--- config.mk ---
export PLATFORM = ihp-sg13g2
export DESIGN_NAME = barrel_shifter_pipe
export DESIGN_NICKNAME = d
export VERILOG_FILES = /design/src/rtl/barrel_shifter_pipe.sv
export SDC_FILE = /design/constraint.sdc
export NUM_CORES = 1
export LEC_CHECK = 0
export ABC_AREA = 1
export BUFFER_PORTS_ARGS = -buffer_cell sg13g2_buf_2
export CELL_PAD_IN_SITES_DETAIL_PLACEMENT = 2
export CELL_PAD_IN_SITES_GLOBAL_PLACEMENT = 2
export CORE_UTILIZATION = 40
export CTS_BUF_LIST = sg13g2_buf_4 sg13g2_buf_8
export CTS_CLUSTER_SIZE = 7
export DETAILED_ROUTE_END_ITERATION = 8
export GPL_ROUTABILITY_DRIVEN = 0
export PLACE_DENSITY_LB_ADDON = 0.1
export SLEW_MARGIN = 20
export SYNTH_ARGS = -nofsm -noshare
export SYNTH_HDL_FRONTEND = slang
export SYNTH_SLANG_ARGS = --single-unit
--- constraint.sdc ---
create_clock -name clk -period 1.9 [get_ports clk]
set_input_delay 0.19 -clock clk [delete_from_list [all_inputs] [get_ports clk]]
set_output_delay 0.19 -clock clk [all_outputs]
set_load 0.03 [all_outputs]
--- src/rtl/barrel_shifter_pipe.sv ---
// Pipelined multifunction barrel shifter: rotate/shift by amt over AW registered
// log2 stages, with a single global advance for valid/ready backpressure.
module barrel_shifter_pipe #(
   parameter int W  = 8,
   parameter int AW = 3
) (
   input  logic          clk,
   input  logic          reset,
   input  logic          in_valid,
   output logic          in_ready,
   input  logic [W-1:0]  a,
   input  logic [AW-1:0] amt,
   input  logic [2:0]    op,
   output logic          out_valid,
   input  logic          out_ready,
   output logic [W-1:0]  y
);

   // Handshake: a transfer happens on a rising edge where valid && ready.
   // The whole pipe moves together when adv = !out_valid || out_ready;
   // in_ready is that same adv, and bubbles advance like data.

   localparam logic [2:0] OP_ROL = 3'b000;
   localparam logic [2:0] OP_ROR = 3'b001;
   localparam logic [2:0] OP_LSL = 3'b010;
   localparam logic [2:0] OP_LSR = 3'b011;
   localparam logic [2:0] OP_ASR = 3'b100;

   logic [W-1:0]  data_q [AW];
   logic [W-1:0]  data_d [AW];
   logic [2:0]    op_q   [AW];
   logic [2:0]    op_d   [AW];
   logic [AW-1:0] amt_q  [AW];
   logic [AW-1:0] amt_d  [AW];
   logic [AW-1:0] sign_q, sign_d;
   logic [AW-1:0] valid_q, valid_d;
   logic          adv;

   function automatic logic [W-1:0] shift_stage(input logic [W-1:0] d,
                                                input logic [2:0]   o,
                                                input logic         s,
                                                input int unsigned  sh);
      logic [W-1:0] fill;
      fill = s ? ~({W{1'b1}} >> sh) : '0;
      case (o)
         OP_ROL:  shift_stage = (d << sh) | (d >> (W - sh));
         OP_ROR:  shift_stage = (d >> sh) | (d << (W - sh));
         OP_LSL:  shift_stage = d << sh;
         OP_LSR:  shift_stage = d >> sh;
         OP_ASR:  shift_stage = (d >> sh) | fill;
         default: shift_stage = d;
      endcase
   endfunction

   for (genvar k = 0; k < AW; k++) begin : g_stage
      logic [W-1:0]  src_data;
      logic [2:0]    src_op;
      logic [AW-1:0] src_amt;
      logic          src_sign;
      logic          src_valid;

      if (k == 0) begin : g_first
         // The sign is frozen here so later stages fill with the original MSB.
         assign src_data  = a;
         assign src_op    = op;
         assign src_amt   = amt;
         assign src_sign  = a[W-1];
         assign src_valid = in_valid;
      end else begin : g_rest
         assign src_data  = data_q[k-1];
         assign src_op    = op_q[k-1];
         assign src_amt   = amt_q[k-1];
         assign src_sign  = sign_q[k-1];
         assign src_valid = valid_q[k-1];
      end

      assign data_d[k]  = src_amt[k] ? shift_stage(src_data, src_op, src_sign, 1 << k)
                                     : src_data;
      assign op_d[k]    = src_op;
      assign amt_d[k]   = src_amt;
      assign sign_d[k]  = src_sign;
      assign valid_d[k] = src_valid;
   end

   always_ff @(posedge clk) begin
      if (reset) begin
         for (int k = 0; k < AW; k++) begin
            data_q[k] <= '0;
            op_q[k]   <= '0;
            amt_q[k]  <= '0;
         end
         sign_q  <= '0;
         valid_q <= '0;
      end else if (adv) begin
         for (int k = 0; k < AW; k++) begin
            data_q[k] <= data_d[k];
            op_q[k]   <= op_d[k];
            amt_q[k]  <= amt_d[k];
         end
         sign_q  <= sign_d;
         valid_q <= valid_d;
      end
   end

   assign adv       = !valid_q[AW-1] || out_ready;
   assign in_ready  = adv;
   assign out_valid = valid_q[AW-1];
   assign y         = data_q[AW-1];

   // Last-stage side fields have no consumer downstream.
   logic unused_tail;
   assign unused_tail = ^{op_q[AW-1], amt_q[AW-1], sign_q[AW-1]};

endmodule
# ---- Word level (Yosys, flattened, before mapping)
# Memories as Yosys holds them, arrays and structs flattened.
# Cells that the tools add are included.
dict set report word_totals {
  ff_bits 5
  mem_bits_rw 42
  input_bits 18
  out_inout_bits 10
  elab_cells 63
  memories 3
}
dict set report classes {
  n_eq_ne 12
  mux 23
  bitwise_logic 17
  reduce_logical 6
}
# memory words width read_ports rd_ports_with_merged_regs wr line
set mem_list {}
lappend mem_list {data_q 3 8 3 0 3 29} ;# logic [W-1:0] data_q [AW];
lappend mem_list {amt_q 3 3 2 0 3 33} ;# logic [AW-1:0] amt_q [AW];
lappend mem_list {op_q 3 3 2 0 3 31} ;# logic [2:0] op_q [AW];
# cell n
set op_table {}
lappend op_table {{one-hot mux 8 bit (5 select lines)} 2}
lappend op_table {{2-to-1 mux 8 bit} 9}
lappend op_table {{one-hot mux 8 bit (4 select lines)} 1}
lappend op_table {{equality test 3 x 2 -> 1 bit (second input constant)} 6}
lappend op_table {{2-to-1 mux 3 bit} 6}
lappend op_table {{OR 4 x 8 -> 8 bit} 2}
lappend op_table {{OR 6 x 8 -> 8 bit} 2}
lappend op_table {{OR 7 x 8 -> 8 bit} 2}
lappend op_table {{equality test 3 x 1 -> 1 bit (second input constant)} 3}
lappend op_table {{equality test 3 bit (second input constant)} 3}
lappend op_table {{logical NOT 3 bit} 3}
lappend op_table {{OR 1 bit} 9}
lappend op_table {{OR 8 x 1 -> 8 bit} 1}
lappend op_table {{OR 8 x 2 -> 8 bit} 1}
lappend op_table {{2-to-1 mux 1 bit} 5}
lappend op_table {{OR reduction 2 bit} 1}
lappend op_table {{logical NOT 1 bit} 1}
lappend op_table {{logical OR 1 bit} 1}

# ---- Longest topological paths before layout
# Gate-level depths: netlist (run 1).
dict set report depth {
  ltp_word 6
  ltp_mapped 9
  ltp_nobuf 9
}

# ---- Worst setup path after synthesis (run 1)
# No wires, ideal clock.
dict set report synth_path {
  kind {reg-to-reg}
  startpoint {reg valid_q[2]}
  endpoint {mem op_q[0][0]}
  setup_ps 128
  arrival_ps 848
  required_time_ps 1772
  path_slack_ps 924
  stages_incl_launch_ff 6
  n_path_buf 1
  synth_period_minus_slack_ps 976
  cell_sequence {dfrbpq_1 nand2b_2 nor2_2 buf_8 nand2_1 o21ai_1}
}
# item line
set synth_rtl {}
lappend synth_rtl {{from (decl)} 36} ;# logic [AW-1:0] valid_q, valid_d;
lappend synth_rtl {{from (signal assigned)} 101} ;# valid_q <= valid_d;
lappend synth_rtl {{to (decl)} 31}

==> impl_results.md, run 1 <==
* WP data required at 2010 ps
* Overall die width at 135 um
* Row Count at 26
* First-pass GRT wire length at 13400 um
* Final Critical Period at around 1100 ps
* Crit end category: flop
* Average cell area after synthesis at about 13 sq um
* CP most frequent cell: nand2_1
* Status: completed
* Setup violators final at 0
* Tap cell count at 0
* Power Dens Cells at around 370 nW/um^2
* Largest net degree at the start of global routing at 9
* Worst reg2reg path startpoint: op_q[0][2]
* Grt ovf at 0
* Crit. Startpoint: op_q[0][2]
* RSZ-0062 raised after global routing: no
* Final nets at between 300 and 400
* Worst path cell trace: inv_1 -> o21ai_1 -> nand2_1 -> nand2_1 -> nand2_1 -> nand2_1
* Number of global-route vias before repair at around 2.2k
* RR Endpoint: data_q[0][12]
* FMAX at between 0.9 and 1 GHz
* # diodes at 0
* Remaining DRCs at 0
* Synth unique cells at 20
* Arrival @ worst endpoint at ~1200 ps
* CP max stage cell: o21ai_1
* Core area at slightly below 10000 sq um
* Syn-to-layout area delta at 12.9%
* FF+latch count, synth at 38
* Worst-case vdd ir drop at between 3 and 4 mV
* Postcts setup bufs at 0
* Worst reg2reg setup slack at 820 ps
* Worst path max stage delay at around 340 ps
* Seq/Total Area, Yosys at 46.4%
* Delay-heaviest family, CP: compound AO/OA/AOI/OAI gates
* Port buffer count at 27
* Vert. Die Dim at 135 um
* Clock sink total at 38
* Worst setup path end: data_q[0][12]
* Total die area at around 18000 sq um
* CTS tree: built
* Root Buffer: buf_4
* Commonest non-fill, non-tap cell in the layout: nand2_1
* Area share of the leading cell type in the synthesized netlist at a little under half
* Setup_tns at 0 ps
* Global Route Usage Sum at about 6.5%
* Min-delay worst type: in2reg
* Pins over their fanout limit at 0
* Non-Filler Cell Area, Final at 4530 sq um
* Warnings, synthesis at 1
* Clk Latency, worst-skew pair at around 220 ps
* Initial antenna violation count at 0
* Endpoints failing hold at 0
* Most frequent cells in the layout: nand2_1, dfrbpq_1, tiehi
* Critical path class: reg2reg
* Top cells by area, synth: dfrbpq_1, nand2_1, o21ai_1
* WP depth at 6
* Via Count at between 1.5k and 2k
* Placed standard-cell area at approximately 4400 sq um
* Syn Inst Count at about 300
* Synth Cell Area at about 4000 sq um
* Final WL at just over 8000 um
* I/O Pins at 28
* Post-cts hold buffer count at 0
* Reg2reg path depth at 6
* Max-slew violation count at 0
* Worst Tran Pin Value at 367 ps
* Longest Clk Path Bufs at 2
* Clock Skew at approximately 4.6 ps
* Register clock-pin slew on the reported worst setup and hold paths at ~40 ps
* DR iter-0 viols at 113
* Final-layout fill cell count at about 700
* Top cell type by total area after synthesis: dfrbpq_1
* Cts bufs inserted at 9
* Period utilisation layout at between 50% and 60%
* Vias per cell at 5.34
* Crit path buffers/inverters at 1
* Detailed Place HPWL at approximately 6500 um
* Slew HR at between 80 and 90%
* PostCTS Resize Cnt at 0
* H-tree levels at 3
* Pleak at approximately 0.33 uW
* CP Max Fanout at 8
* Initial DRT Pass Iterations at 4
* Routed WL per cell at between 20 and 25 um
* Initial Utilization at between 40% and 50%
* Startpoint types: flop
* Antenna-violating nets left at 0
* # Max-Cap Violations at 0
* Share of layout cells above drive strength 1 at around an eighth
worst min path at each step:
stage	endpoint	slack, ps	cells after the start	start
final	valid_q[2]	100	2	reset
after floorplan	valid_q[2]	240	1	reset
after global placement	data_q[0][18]	280	2	data_q[0][18]
after detailed placement	data_q[0][19]	290	2	data_q[0][19]
after global routing	valid_q[2]	80	2	reset
after CTS	valid_q[2]	90	2	reset
synthesized netlist by cell type, drive strengths merged:
master,number
nand2,152
nand3,18
inv,20
dfrbpq,38
nor2,14
a21oi,8
nand4,4
buf,18
tiehi,1
o21ai,28
nor2b,3
nand2b,2
per-stage QoR:
stage	setup slack (ps)	hold WS (ps)	cells	utilization, %	total power, uW
floorplan	924	243	343	-	1270
global placement	780	280	363	44.8	1320
detailed placement	726	288	363	44.8	1320
CTS	813	86.4	374	46.2	1690
global route	681	82.3	374	46.2	1740
finish	821	98.2	374	46.2	1670
kinds of logic after synthesis:
kind of cell    Yosys count  share of synthesized area [%]
buf+inv                  38                           8.22
flops                    38                           46.4
simple gates            193                           37.0
compound gates           36                           8.27
other cells               1                          0.181
registers in the layout, indices dropped and copies added, names as in the netlist:
signal / cells
sign_q: 2
data_q: 24
amt_q: 3
op_q: 6
valid_q: 3
where the power goes:
group | switching, uW | total (uW) | internal, uW
combinational | 102 | 156 | 53.6
clock | 184 | 361 | 177
sequential | 22.9 | 1160 | 1130
total | 309 | 1670 | 1360
routing by layer:
| metal | vias to the layer above | wire length (um) | GRT usage, % |
|---|---|---|---|
| Metal5 | - | 0 | 0 |
| Metal4 | 0 | 140 | 0 |
| Metal3 | 23 | 2890 | 7.96 |
| Metal2 | 891 | 5050 | 19.5 |
| Metal1 | 1083 | - | - |
area by class of cell:
type,instances,area [sq um],share of cell area (%)
Clock buffer,9,131,2.88
Clock inverter,2,10.9,0.240
Inverter,20,114,2.52
Multi-Input combinational cell,229,1820,40.1
Sequential cell,38,1860,41.1
Tie cell,38,276,6.08
Timing Repair Buffer,38,325,7.16
Power figures use the tool's default switching activity.
==> run 2, diff against run 1 <==
--- a/config.mk
+++ b/config.mk
@@ -9,7 +9,7 @@
 export BUFFER_PORTS_ARGS = -buffer_cell sg13g2_buf_2
 export CELL_PAD_IN_SITES_DETAIL_PLACEMENT = 2
 export CELL_PAD_IN_SITES_GLOBAL_PLACEMENT = 2
-export CORE_UTILIZATION = 40
+export CORE_UTILIZATION = 37
 export CTS_BUF_LIST = sg13g2_buf_4 sg13g2_buf_8
 export CTS_CLUSTER_SIZE = 7
 export DETAILED_ROUTE_END_ITERATION = 8
==> constraint.sdc (replaced) <==
create_clock -name clk -period 1 [get_ports clk]
set_input_delay 0.1 -clock clk [delete_from_list [all_inputs] [get_ports clk]]
set_output_delay 0.1 -clock clk [all_outputs]
set_load 0.03 [all_outputs]
==> run 2 against run 1 <==
Design area is 3.1% higher; largest power group unchanged; worst hold slack worse by 67 ps; register-to-register slack worse by 730 ps; count of clock-buffer cells in the layout stayed put; sequential share of layout area is 1.2 points lower; sequential power is 90% higher; largest cell class unchanged; worst setup slack worse by 790 ps.
==> impl_results.md, run 2 (synthesis results as in run 1) <==
* Status: completed
* Remaining DRCs at 0 (unchanged)
* Total Power at 3200 uW (+91%)
* Root Buffer: buf_4
* CP Max Fanout at 8 (unchanged)
* Final Critical Period at between 900 and 1000 ps
* Syn-to-layout area delta at 16.4%
* Global Route Usage Sum at 5.96% (-0.54 points)
* Multi-input gate area at 1820 sq um (unchanged)
* DR iter-0 viols at 106 (-6.2%)
* Pins over their fanout limit at 0 (unchanged)
* Vert. Die Dim at 139 um (+2.9%)
* Share of layout cells above drive strength 1 at 15.6% (+3.1 points)
* Clock sink total at 38 (unchanged)
* Initial antenna violation count at 0 (unchanged)
* Initial DRT Pass Iterations at 4 (unchanged)
* # diodes at 0 (unchanged)
* Biggest registers after layout: data_q (24), op_q (6)
* First-pass GRT wire length at 13100 um (-2.2%)
* Place WS at 93.2 ps (-633 ps)
* WP data required at 1100 ps (-910 ps)
* Via Count at 2006 (+0.45%)
* Overall die width at 139 um (+2.9%)
* Arrival @ worst endpoint at 1060 ps (-130 ps)
* Cts bufs inserted at 9 (unchanged)
* Worst path cell trace: dlygate4sd3_1 -> buf_2 -> nand2b_1 -> inv_2 -> buf_4 -> nand2_1 -> o21ai_1
* Slew HR at 89.6% (+4.2 points)
* Power Dens Cells at 684 nW/um^2 (+85%)
* FMAX at 1.04 GHz
* Row Count at 27 (+3.8%)
* # Max-Cap Violations at 0 (unchanged)
* H-tree levels at 3 (unchanged)
* Total die area at 19400 sq um (+6.0%)
* Number of global-route vias before repair at 2218 (+2.0%)
* Pleak at 0.372 uW (+12%)
* Max-slew violation count at 0 (unchanged)
* Vias per cell at 5.22 (-2.2%)
* Largest net degree at the start of global routing at 9 (unchanged)
* Tap cell count at 0 (unchanged)
* Worst Tran Pin Value at 262 ps (-105 ps)
* Worst reg2reg setup slack at 90 ps (-730 ps)
* Detailed Place HPWL at 6190 um (-4.8%)
* CTS tree: built
* Routed WL per cell at 20.4 um (-5.8%)
* Fin Hold WS at 30.9 ps (-67.3 ps)
* Grt ovf at 0 (unchanged)
* Min-delay worst type: in2reg
* Final WL at 7820 um (-3.3%)
* Core area at 10600 sq um (+7.8%)
* Largest register FFs at 24 (unchanged)
* Initial Utilization at 37.9% (-3.0 points)
* Final-layout fill cell count at 763 (+9.2%)
* Final nets at 402 (+2.6%)
* Antenna-violating nets left at 0 (unchanged)
* Register clock-pin slew on the reported worst setup and hold paths at 40 ps (about the same)
* RSZ-0062 raised after global routing: no
* Startpoint types: input pin
* Setup violators final at 0 (unchanged)
* I/O Pins at 28 (unchanged)
* Port buffer count at 27 (unchanged)
* Critical path class: in2reg
* Worst path max stage delay at 370 ps (+30 ps)
* Clock Skew at 5.77 ps (+1.15 ps)
* Setup_tns at 0 ps (unchanged)
* Period utilisation layout at 96.5%
* Commonest non-fill, non-tap cell in the layout: nand2_1
* Register area at 1860 sq um (about the same)
* Biggest register: data_q
* Worst-case vdd ir drop at 8.07 mV (+160%)
* Post-route setup slack at 34.8 ps (-786 ps)
* Endpoints failing hold at 0 (unchanged)
* Longest Clk Path Bufs at 2 (unchanged)
* Clk Latency, worst-skew pair at 230 ps (about the same)
* Most frequent cells in the layout: nand2_1, tiehi, dfrbpq_1
* CP max stage cell: dlygate4sd3_1
* Crit end category: flop
run 2: through the flow:
| step | instance area [sq um] | util [%] | cells |
|---|---|---|---|
| after floorplan | 4280 | - | 343 |
| after global placement | 4480 | 42.4 | 368 |
| after detailed placement | 4480 | 42.4 | 368 |
| after CTS | 4640 | 43.8 | 380 |
| after global routing | 4670 | 44.2 | 384 |
| final | 4670 | 44.2 | 384 |
run 2: power by group:
part | internal, uW | total [uW] | switching [uW]
Sequential | 2150 | 2200 | 46.1
Combinational | 116 | 308 | 192
Clock | 336 | 690 | 354
run 2: final timing paths:
kind                 startpoint             to  depth (start not counted)
setup / recovery          reset  data_q[0][17]                          7
hold / removal           amt[2]    amt_q[0][2]                          3
setup reg to reg     op_q[0][4]  data_q[0][21]                          7
hold reg to reg   data_q[0][18]  data_q[0][18]                          2
run 2: area by class of cell:
type / instances / area share [%]
Sequential cell: 38 / 39.9
Multi-Input combinational cell: 229 / 38.9
Timing Repair Buffer: 48 / 9.86
Tie cell: 38 / 5.90
Clock buffer: 9 / 2.80
Inverter: 20 / 2.48
Clock inverter: 2 / 0.233
run 2: what timing repair did:
item	CTS	global route
hold buffers	1	0
endpoints found under the hold margin	1	0
setup buffers	0	4
endpoints found under the setup margin	0	11
resized for setup	0	3
run 2: metal layers:
layer   track usage [%]  vias to the layer above  routed length [um]
Metal5                0                        -                   0
Metal4                0                        0                  70
Metal3             8.54                       14                3170
Metal2             16.3                      891                4580
Metal1                -                     1101                   -
run 2: worst max-delay path: cells and delay by family:
family	cells	cell delay, ps
compound gates	1	90
buf+inv	4	710
simple gates	2	170
